$ cat config.mk
export PLATFORM = asap7
export DESIGN_NAME = sevenseg_capture
export DESIGN_NICKNAME = d
export VERILOG_FILES = /design/src/rtl/sevenseg_capture.sv
export SDC_FILE = /design/constraint.sdc
export NUM_CORES = 1
export LEC_CHECK = 0
export BUFFER_PORTS_ARGS = -buffer_cell BUFx4_ASAP7_75t_R
export CAP_MARGIN = 20
export CORE_AREA = 1 1 10 10.2
export CORNER = TC
export CTS_BUF_LIST = BUFx16f_ASAP7_75t_R
export CTS_CLUSTER_SIZE = 25
export DETAILED_ROUTE_END_ITERATION = 8
export DIE_AREA = 0 0 11 11.2
export MAX_ROUTING_LAYER = M5
export PLACE_DENSITY = 0.79
export SETUP_SLACK_MARGIN = 2.0
export SYNTH_ARGS = -nofsm -noshare
export SYNTH_HDL_FRONTEND = slang
export SYNTH_SLANG_ARGS = --single-unit
$ cat constraint.sdc
# times in ps, capacitances in fF
create_clock -name i_clk -period 300 [get_ports i_clk]
set_input_delay 45 -clock i_clk [delete_from_list [all_inputs] [get_ports i_clk]]
set_output_delay 45 -clock i_clk [all_outputs]
set_load 0.5 [all_outputs]
$ cat src/rtl/sevenseg_capture.sv
// Seven-segment capture monitor: recovers hex digits from the multiplexed,
// active-low anode/segment lines of a four-digit display.
module sevenseg_capture #(
  parameter int unsigned STABLE_CYCLES = 4
) (
  input  logic        i_clk,
  input  logic        i_reset,
  input  logic [3:0]  i_an_n,
  input  logic [6:0]  i_seg_n,
  output logic [15:0] o_digits,
  output logic [3:0]  o_valid,
  output logic [3:0]  o_bad,
  output logic        o_update
);

  localparam int CW = $clog2(STABLE_CYCLES + 1);

  typedef enum logic [1:0] {
    S_IDLE,
    S_COUNT,
    S_DONE
  } state_t;

  state_t        state_q;
  logic [CW-1:0] cnt_q;
  logic [CW-1:0] cnt_inc;
  logic [3:0]    r_an_q;
  logic [6:0]    r_seg_q;
  logic [15:0]   digits_q, digits_d;
  logic [3:0]    valid_q, valid_d;
  logic [3:0]    bad_q, bad_d;
  logic          update_q;

  logic       onehot;
  logic [1:0] idx;
  logic       match;
  logic       done_cnt;
  logic       cap;
  logic       known;
  logic [3:0] value;

  function automatic logic [4:0] decode(input logic [6:0] seg);
    logic [4:0] r;
    r = 5'b0_0000;
    case (seg)
      7'h40:   r = {1'b1, 4'h0};
      7'h79:   r = {1'b1, 4'h1};
      7'h24:   r = {1'b1, 4'h2};
      7'h30:   r = {1'b1, 4'h3};
      7'h19:   r = {1'b1, 4'h4};
      7'h12:   r = {1'b1, 4'h5};
      7'h02:   r = {1'b1, 4'h6};
      7'h78:   r = {1'b1, 4'h7};
      7'h00:   r = {1'b1, 4'h8};
      7'h18:   r = {1'b1, 4'h9};
      7'h08:   r = {1'b1, 4'hA};
      7'h03:   r = {1'b1, 4'hB};
      7'h27:   r = {1'b1, 4'hC};
      7'h21:   r = {1'b1, 4'hD};
      7'h06:   r = {1'b1, 4'hE};
      7'h0E:   r = {1'b1, 4'hF};
      default: r = 5'b0_0000;
    endcase
    return r;
  endfunction

  always_comb begin
    onehot = 1'b1;
    idx    = 2'd0;
    case (i_an_n)
      4'b1110: idx = 2'd0;
      4'b1101: idx = 2'd1;
      4'b1011: idx = 2'd2;
      4'b0111: idx = 2'd3;
      default: onehot = 1'b0;
    endcase
  end

  assign match    = ({i_an_n, i_seg_n} == {r_an_q, r_seg_q});
  assign cnt_inc  = cnt_q + CW'(1);
  assign done_cnt = (cnt_inc == CW'(STABLE_CYCLES));
  assign {known, value} = decode(i_seg_n);
  assign cap = (state_q == S_COUNT) && onehot && match && done_cnt;

  always_comb begin
    digits_d = digits_q;
    valid_d  = valid_q;
    bad_d    = bad_q;
    if (cap) begin
      if (known) begin
        digits_d[{idx, 2'b00} +: 4] = value;
        valid_d[idx] = 1'b1;
        bad_d[idx]   = 1'b0;
      end else if (i_seg_n == 7'h7F) begin
        valid_d[idx] = 1'b0;
        bad_d[idx]   = 1'b0;
      end else begin
        valid_d[idx] = 1'b0;
        bad_d[idx]   = 1'b1;
      end
    end
  end

  always_ff @(posedge i_clk) begin
    if (i_reset) begin
      state_q  <= S_IDLE;
      cnt_q    <= '0;
      r_an_q   <= 4'hF;
      r_seg_q  <= 7'h7F;
      digits_q <= '0;
      valid_q  <= '0;
      bad_q    <= '0;
      update_q <= 1'b0;
    end else begin
      r_an_q   <= i_an_n;
      r_seg_q  <= i_seg_n;
      digits_q <= digits_d;
      valid_q  <= valid_d;
      bad_q    <= bad_d;
      update_q <= cap;
      case (state_q)
        S_IDLE: begin
          if (onehot) begin
            state_q <= S_COUNT;
            cnt_q   <= CW'(1);
          end
        end
        S_COUNT: begin
          if (!onehot) begin
            state_q <= S_IDLE;
            cnt_q   <= '0;
          end else if (!match) begin
            cnt_q <= CW'(1);
          end else begin
            cnt_q <= cnt_inc;
            if (done_cnt) state_q <= S_DONE;
          end
        end
        S_DONE: begin
          if (!onehot) begin
            state_q <= S_IDLE;
            cnt_q   <= '0;
          end else if (!match) begin
            state_q <= S_COUNT;
            cnt_q   <= CW'(1);
          end
        end
        default: begin
          state_q <= S_IDLE;
          cnt_q   <= '0;
        end
      endcase
    end
  end

  assign o_digits = digits_q;
  assign o_valid  = valid_q;
  assign o_bad    = bad_q;
  assign o_update = update_q;

endmodule

==> metrics.cfg, run 1 <==
[run_status]
outcome = finished, violations left
violations = negative setup slack

[worst_setup_path]
cp-start-kind = flip-flop
critPathArrivalTime_ps = 346
cp_max_fo = 5
worst-path-buf-inv = 0
crit_slowest_cell = OR5x1
r2r_start = r_seg_q[4]
worstRegToRegCells = 7
slowest_delay_ps = 67
cp_top_family = simple AND/OR/NAND/NOR gates
r2r_setup_slack_ps = -18
worstSetupPathType = reg -> reg
r2r_end = o_bad[2]
end_kind = flip-flop
path_cells = XNOR2x2 -> OR4x1 -> OR5x1 -> NOR3x2 -> AND5x2 -> AND4x1 -> AO21x2
required_ps = 328

[pwr]
p_sw_frac = 0.241
p_comb_frac = 0.139
clockPowerShare = 0.486
leakage_nw = 48.2
pwr-share-seq = 0.374
power.density_nw_per_um2 = 9560
power_switching_mw = 0.108
ir_worst_vdd_v = 0.00391
power_mw = 0.448
p_int_mw = 0.340

[sta]
fin_ws_ps = -17.9
finClkSkew_ps = 2.86
period_share = 1.06
rsz0062_at_grt = yes
finalCriticalPeriod_ps = 318
tightest_slew_ps = 93.3
final_max_slew_viol_count = 0
clock.fmax_mhz = 3150
timing.final.hold_violations = 0
setup_viol = 20
slew_headroom = 0.708
hold_ws_ps = 40.0

[route]
wl_m4_um = 54
num_vias = 2683
viasPerCell = 6.36
drt_first_pass_iters = 2
m2_length_um = 292
post_drt_wl_per_cell_um = 1.71
wl_um = 720
drt_first_iter_violations = 79
drc = 0
m3_length_um = 363
ant_nets = 0

[clock_network]
cts_buffers = 5
clkLatencyLatePin_ps = 41
cts_hold_buf = 0
clock-sinks = 41
cts_tree = done
ctsHtreeMaxLevel = 2
clk_path_buf_depth = 2
clk_pin_slew_ps = 13
ctsRootBufferMaster = BUFx16f

[run]
max_cap_viol_count = 0

[synth]
yosysMostFrequentCell = INVx1
syn_area_um2 = 35.5
yosys-top-cells-area = DFFHQNx1 34%, INVx1 5.7%, NOR2x1 5.4%
synth_nets = 301
async_flop_share = 0
yosysUniqueCellTypes = 33
ys_seq_area_frac = 0.337
synth_top_area_share = 0.337
syn_inst = 288
synth_common_cells = 46 x INVx1, 41 x DFFHQNx1, 22 x NOR2x1
yosysTopAreaCell = DFFHQNx1
ys.flop_type = DFFHQNx1
ys_warn_count = 1
synth.avg_cell_area_um2 = 0.123
ys_ff_latch = 41

[cells_and_area]
syn2layout_area_growth_pct = 32.3
antennaDiodeCount = 0
finalInstanceArea_um2 = 46.9
fill_cells = 431
utilization = 0.587
nets = 368
fin_cells = 422
drive_gt1_frac = 0.449

[worst_hold_path]
min_to = r_seg_q[0]
hold_path.class = in -> reg
hp-start = i_seg_n[0]
hold_depth = 2

[floorplanning]
die_w_um = 11
io_pins = 38
start_util = 0.444
design.core.area_um2 = 79.9
num_rows = 33
fp.dieArea_um2 = 123
die_h_um = 11.2

[placement]
numPlacedInstances = 411
place_area_um2 = 43.7
place_hpwl_um = 544
gp_congestion = 0.571
numPortBuffers = 37

[grt]
grt_usage = 0.0957
grt_max_degree = 30
grt-ovfl-total = 0
grt_pass1_vias = 2491
grt_pass1_wl_um = 1170

logic make-up (layout without fill, tap and decap cells):
group | after synthesis | after routing | share of synthesized area
buffers and inverters | 63 | 130 | 0.0982
xor gates and xnor gates | 16 | 16 | 0.0748
AOI/OAI and AO/OA | 57 | 57 | 0.188
DFF | 41 | 41 | 0.337
and+or+nand+nor | 111 | 112 | 0.302
layer usage:
layer | share of wire | vias to the layer above | GRT usage
M1 | - | 1097 | -
M4 | 0.075 | 15 | 0.0221
M6 | 0 | 0 | -
M2 | 0.41 | 1456 | 0.164
M7 | 0 | - | -
M5 | 0.014 | 0 | 0.0130
M3 | 0.50 | 115 | 0.155
worst max path at each step:
stage | start | end | slack [ps] | cells past startpoint
after global placement | i_seg_n[4] | o_valid[2] | -39 | 8
after CTS | r_seg_q[4] | o_digits[10] | -18 | 7
after global routing | r_seg_q[4] | o_digits[10] | -23 | 7
after floorplan | r_seg_q[4] | o_valid[2] | -26 | 7
after detailed placement | i_seg_n[4] | o_valid[2] | -40 | 8
final | r_seg_q[4] | o_bad[2] | -18 | 7
metrics by stage:
step / TNS [ps] / worst slack, ps
after floorplan: -116 / -25.9
after global placement: -633 / -38.7
after detailed placement: -719 / -40.4
after CTS: -138 / -18.4
after global routing: -309 / -23.1
final: -187 / -17.9
layout make-up:
type	instances	area (um^2)	share of cell area
clock inverter	2	0.423	0.00901
timing repair buffer	76	7.65	0.163
clock buffer	6	1.92	0.0410
sequential	41	12.0	0.255
inverter	46	2.03	0.0432
multi-input combinational	185	21.0	0.448
tap	66	1.92	0.0410
power groups by stage:
stage / Sequential (mW) / Clock (mW) / Combinational, mW
2_1_floorplan: 0.172 / 0 / 0.0508
3_3_place_gp: 0.172 / 0 / 0.0603
3_5_place_dp: 0.172 / 0 / 0.0613
4_1_cts: 0.168 / 0.220 / 0.0622
5_1_grt: 0.168 / 0.224 / 0.0649
6_report: 0.168 / 0.218 / 0.0625
registers in the layout, indices dropped and copies added, names as in the netlist:
| name | flops |
|---|---|
| r_an_q | 4 |
| o_bad | 4 |
| o_update | 1 |
| o_valid | 4 |
| o_digits | 16 |
| state_q | 2 |
| r_seg_q | 7 |
| cnt_q | 3 |
repair_timing:
item                                    in CTS  in global routing
pin swaps                                   25                  9
setup buffers                                1                  0
endpoints found under the setup margin      25                 26
resized for setup                            9                  3
gates cloned                                 2                  0
worst reg2reg max path: stages, from the launching register on:
cell and delay [ps]:
DFFHQNx1 51, XNOR2x2 38, OR4x1 32, OR5x1 67, NOR3x2 23, AND5x2 43
AND4x1 34, AO21x2 17
layout by cell type (no fill, tap or decap), drive strengths merged, types with 4 or more instances in the layout:
cell type,netlist,routed
DFFHQN,41,41
AND2,15,15
XOR2,6,6
AO32,4,4
XNOR2,10,10
BUF,17,82
AO21,17,17
OR2,14,14
INV,46,47
AND4,12,12
AO22,7,7
AND3,21,21
OR3,6,6
NAND2,7,7
NOR2,22,22
OA211,6,6
OA21,12,12
OR4,5,5
AOI211,6,6
AND5,3,4
(Power assumes the default switching activity.)
==> inputs of run 2 (changes only) <==
--- a/config.mk
+++ b/config.mk
@@ -7,12 +7,12 @@
 export LEC_CHECK = 0
 export BUFFER_PORTS_ARGS = -buffer_cell BUFx4_ASAP7_75t_R
 export CAP_MARGIN = 20
-export CORE_AREA = 1 1 10 10.2
+export CORE_AREA = 1 1 11.1 9.3
 export CORNER = TC
 export CTS_BUF_LIST = BUFx16f_ASAP7_75t_R
 export CTS_CLUSTER_SIZE = 25
 export DETAILED_ROUTE_END_ITERATION = 8
-export DIE_AREA = 0 0 11 11.2
+export DIE_AREA = 0 0 12.1 10.3
 export MAX_ROUTING_LAYER = M5
 export PLACE_DENSITY = 0.79
 export SETUP_SLACK_MARGIN = 2.0
==> run 2 against run 1 <==
Effect of this change:
- the run still ends with negative setup slack unresolved
- utilization shrank 1.8 points
- first-iteration DRC count shrank 22%
- clock skew about the same
- final cell count down 1.2%
- combinational power down 2%
- clock-buffer cell count shrank 1
- critical path type unchanged
- largest cell class unchanged
==> metrics.cfg, run 2 (synthesized netlist as in run 1, its figures left out) <==
[floorplanning]
fp.dieArea_um2 = 125
die_h_um = 10.3
die_w_um = 12.1
io_pins = 38
design.core.area_um2 = 81.4
start_util = 0.436
num_rows = 30

[run]
max_cap_viol_count = 0

[grt]
grt_max_degree = 28
grt-ovfl-total = 0
grt_usage = 0.0892
grt_pass1_vias = 2519
grt_pass1_wl_um = 1160

[route]
viasPerCell = 6.35
m2_length_um = 306
m3_length_um = 327
wl_um = 703
num_vias = 2647
post_drt_wl_per_cell_um = 1.69
ant_nets = 0
highest_layer = M5
drt_first_iter_violations = 62
drt_first_pass_iters = 4
wl_m4_um = 59
drc = 0

[sta]
slew_headroom = 0.725
period_share = 1.07
fin_ws_ps = -21.5
finalCriticalPeriod_ps = 321
setup_viol = 17
timing.final.hold_violations = 0
final_max_slew_viol_count = 0
finClkSkew_ps = 2.85
rsz0062_at_grt = yes
tightest_slew_ps = 88.0
clock.fmax_mhz = 3110

[pwr]
ir_worst_vdd_v = 0.00338
power.density_nw_per_um2 = 9040
power_mw = 0.419
pwr-share-seq = 0.401
clockPowerShare = 0.453
power_switching_mw = 0.103
p_sw_frac = 0.246
leakage_nw = 48.6
p_int_mw = 0.316
p_comb_frac = 0.147

[placement]
gp_congestion = 0.567
numPortBuffers = 37
place_hpwl_um = 534
place_area_um2 = 43.4
numPlacedInstances = 404

[clock_network]
clock-sinks = 41
ctsHtreeMaxLevel = 2
cts_tree = done
clkLatencyLatePin_ps = 41
clk_pin_slew_ps = 12
clk_path_buf_depth = 2
cts_buffers = 5
ctsRootBufferMaster = BUFx16f

[cells_and_area]
fin_cells = 417
syn2layout_area_growth_pct = 30.7
most-common-layout-cells = 45 x INVx1, 41 x DFFHQNx1, 37 x BUFx4
nets = 369
fill_cells = 422
finalInstanceArea_um2 = 46.3
layout_commonest_cell = INVx1
drive_gt1_frac = 0.459
largest_register_ffs = 16
antennaDiodeCount = 0

[worst_setup_path]
cp_max_fo = 4
cp-start-kind = flip-flop
end_kind = flip-flop
required_ps = 331
critPathArrivalTime_ps = 353
worstSetupPathType = reg -> reg

[run_status]
violations = negative setup slack
outcome = finished, violations left

[worst_hold_path]
hold_path.class = in -> reg

## run 2: cell count changes in the layout (fill, tap and decap cells not counted), sizes merged
cell	delta
CKINVDC	-1
INV	+2
AND5	-1
BUF	+1
## run 2: area by class of cell
| class | instances | area, um^2 | share of cell area |
|---|---|---|---|
| clock inverter | 3 | 0.219 | 0.00472 |
| inverter | 46 | 2.03 | 0.0437 |
| timing repair buffer | 78 | 7.83 | 0.169 |
| multi-input combinational | 184 | 21.0 | 0.452 |
| sequential | 41 | 12.0 | 0.258 |
| tap | 60 | 1.75 | 0.0377 |
| clock buffer | 5 | 1.60 | 0.0346 |
## run 2: power groups by stage
stage	clock network [mW]	logic (mW)	registers, mW
5_1_grt	0.195	0.0640	0.168
3_3_place_gp	0	0.0597	0.172
4_1_cts	0.190	0.0611	0.168
6_report	0.190	0.0615	0.168
3_5_place_dp	0	0.0605	0.172
2_1_floorplan	0	0.0508	0.172
## run 2: critical path: stages, from the launching register on
cell,delay [ps]
DFFHQNx1,51
XNOR2x2,38
OR4x1,33
OR5x1,64
BUFx6f,28
OR4x1,42
BUFx3,22
NAND3x1,14
AOI211x1,19
## run 2: stage by stage
stage / utilization / TNS [ps] / hold slack [ps] / worst slack (ps)
after floorplan: - / -116 / 56.5 / -25.9
after global placement: 0.534 / -646 / 59.0 / -44.2
after detailed placement: 0.534 / -752 / 59.2 / -47.3
after CTS: 0.565 / -141 / 23.7 / -21.3
after global routing: 0.570 / -326 / 24.7 / -28.6
final: 0.570 / -206 / 25.0 / -21.5
## run 2: metal layers
metal | global-route usage | up-vias
M1 | - | 1094
M7 | - | -
M6 | - | 0
M4 | 0.0181 | 15
M2 | 0.176 | 1404
M5 | 0.00986 | 0
M3 | 0.130 | 134
## run 2: what timing repair did
action | 4_1_cts | 5_1_grt
setup buffers | 2 | 2
resized for setup | 11 | 6
endpoints found under the setup margin | 25 | 26
pin swaps | 23 | 13
gates cloned | 1 | 0
hold buffers | 0 | 0
## run 2: final timing paths
path,startpoint,to,slack (ps),cells past startpoint
min,i_reset,cnt_q[1],25,2
max reg2reg,r_seg_q[4],cnt_q[1],-21,8
max,r_seg_q[4],cnt_q[1],-21,8
min reg2reg,cnt_q[1],cnt_q[1],60,1
==> inputs of run 3 (changes only) <==
--- a/config.mk
+++ b/config.mk
@@ -14,8 +14,8 @@
 export DETAILED_ROUTE_END_ITERATION = 8
 export DIE_AREA = 0 0 12.1 10.3
 export MAX_ROUTING_LAYER = M5
-export PLACE_DENSITY = 0.79
-export SETUP_SLACK_MARGIN = 2.0
+export PLACE_DENSITY = 0.76
+export SETUP_SLACK_MARGIN = 10.0
 export SYNTH_ARGS = -nofsm -noshare
 export SYNTH_HDL_FRONTEND = slang
 export SYNTH_SLANG_ARGS = --single-unit
==> constraint.sdc (replaced) <==
# times in ps, capacitances in fF
create_clock -name i_clk -period 390 [get_ports i_clk]
set_input_delay 58.5 -clock i_clk [delete_from_list [all_inputs] [get_ports i_clk]]
set_output_delay 58.5 -clock i_clk [all_outputs]
set_load 0.5 [all_outputs]
==> run 3 against run 2 <==
Effect of this change:
- the run now ends clean
- sequential share of layout area grew 2.9 points
- worst hold slack gained 34 ps
- utilization shrank 5.7 points
- flip-flop and latch count is the same
- largest cell class unchanged
- highest routed layer unchanged
==> metrics.cfg, run 3 (synthesized netlist as in run 1, its figures left out) <==
[cells_and_area]
nets = 332
largest_register_ffs = 16
finalInstanceArea_um2 = 41.7
syn2layout_area_growth_pct = 17.6
fin_cells = 380
antennaDiodeCount = 0
layout_commonest_cell = INVx1
most-common-layout-cells = 46 x INVx1, 41 x DFFHQNx1, 37 x BUFx4
drive_gt1_frac = 0.353

[clock_network]
clk_path_buf_depth = 2
postCtsSetupBuffers = 0
clkLatencyLatePin_ps = 40
cts_hold_buf = 0
ctsRootBufferMaster = BUFx16f
clk_pin_slew_ps = 11
clock-sinks = 41
cts_tree = done
ctsResizeCount = 0
cts_buffers = 5
ctsHtreeMaxLevel = 2

[sta]
fin_ws_ps = 57.2
final_max_slew_viol_count = 0
tightest_slew_ps = 90.3
setup_tns_ps = 0
slew_headroom = 0.718
setup_viol = 0
period_share = 0.853
timing.final.hold_violations = 0
finClkSkew_ps = 2.22
finalCriticalPeriod_ps = 333
clock.fmax_mhz = 3010
rsz0062_at_grt = no

[route]
num_vias = 2476
m2_length_um = 287
viasPerCell = 6.52
drc = 0
wl_um = 622
drt_first_pass_iters = 4
ant_nets = 0
post_drt_wl_per_cell_um = 1.64
m3_length_um = 279
drt_first_iter_violations = 71
wl_m4_um = 47

[grt]
grt-ovfl-total = 0
grt_usage = 0.0809
grt_pass1_wl_um = 1050
grt_max_degree = 31
grt_pass1_vias = 2303

[placement]
numPlacedInstances = 372
dp_slack_ps = 18.9
gp_congestion = 0.567
place_area_um2 = 39.9
numPortBuffers = 37
place_hpwl_um = 484

[floorplanning]
num_rows = 30
design.core.area_um2 = 81.4
start_util = 0.436
die_w_um = 12.1
io_pins = 38
fp.dieArea_um2 = 125
die_h_um = 10.3

[worst_setup_path]
r2r_start = r_seg_q[4]
end_kind = flip-flop
r2r_end = o_valid[2]
worstSetupPathType = reg -> reg
startpoint = r_seg_q[4]
critPathCapture = o_valid[2]
cp-start-kind = flip-flop
r2r_setup_slack_ps = 57
cp_max_fo = 9
required_ps = 418
worstRegToRegCells = 7
critPathArrivalTime_ps = 361

[worst_hold_path]
hold_depth = 2
hold_path.class = in -> reg

[pwr]
ir_worst_vdd_v = 0.00497
power_mw = 0.312
power.density_nw_per_um2 = 7480
leakage_nw = 40.1

[run]
max_cap_viol_count = 0

[run_status]
outcome = finished, final reports clean

==> run 3: cell types whose count changed in the layout (fill, tap and decap cells not counted), moves of 2 or more <==
| cell | before | now |
|---|---|---|
| BUFx3 | 33 | 4 |
| BUFx6f | 8 | 0 |
| AND2x2 | 11 | 15 |
| AND2x4 | 4 | 0 |
| NAND2x1 | 3 | 7 |
| NAND2x2 | 4 | 0 |
| AND3x1 | 18 | 21 |
| NOR2x1 | 19 | 22 |
| NOR2x2 | 3 | 0 |
| AND3x4 | 2 | 0 |
| AO22x1 | 5 | 7 |
| AO22x2 | 2 | 0 |
==> run 3: layout make-up <==
cell class / instances / area [um^2]
fill: 422 / 39.7
multi-input combinational: 184 / 20.0
sequential: 41 / 12.0
timing repair buffer: 41 / 4.13
inverter: 46 / 2.01
tap: 60 / 1.75
clock buffer: 5 / 1.60
clock inverter: 3 / 0.219
==> run 3: layer usage <==
layer,track usage,up-vias,share of wire
M1,-,1020,-
M2,0.161,1299,0.46
M3,0.112,141,0.45
M4,0.0194,16,0.076
M5,0.0108,0,0.013
M6,-,0,0
M7,-,-,0
==> run 3: through the flow <==
| step | hold slack (ps) | utilization |
|---|---|---|
| after floorplan | 56.5 | - |
| after global placement | 59.4 | 0.490 |
| after detailed placement | 58.2 | 0.490 |
| after CTS | 58.0 | 0.513 |
| after global routing | 58.4 | 0.513 |
| final | 59.0 | 0.513 |
==> run 3: critical path, cell delays in order (launching register included) <==
cell      delay [ps]
DFFHQNx1          52
XNOR2x2           39
OR4x1             35
OR5x1             60
NOR3x2            24
AND5x2            56
OR2x2             26
OA211x2           25
==> run 3: power breakdown <==
part | switching, mW | leakage [nW] | total (mW) | internal [mW]
logic | 0.0206 | 28.3 | 0.0387 | 0.0181
registers | 0.00170 | 9.04 | 0.129 | 0.128
clock network | 0.0522 | 2.79 | 0.144 | 0.0914
total | 0.0745 | 40.1 | 0.312 | 0.237
==> run 3: worst min path at each step <==
stage                        to  slack (ps)        start
floorplan           o_digits[2]          56  o_digits[2]
global placement    o_digits[2]          59  o_digits[2]
detailed placement  o_digits[2]          58  o_digits[2]
CTS                  r_seg_q[0]          58   i_seg_n[0]
global route         r_seg_q[0]          58   i_seg_n[0]
finish                r_an_q[3]          59    i_an_n[3]
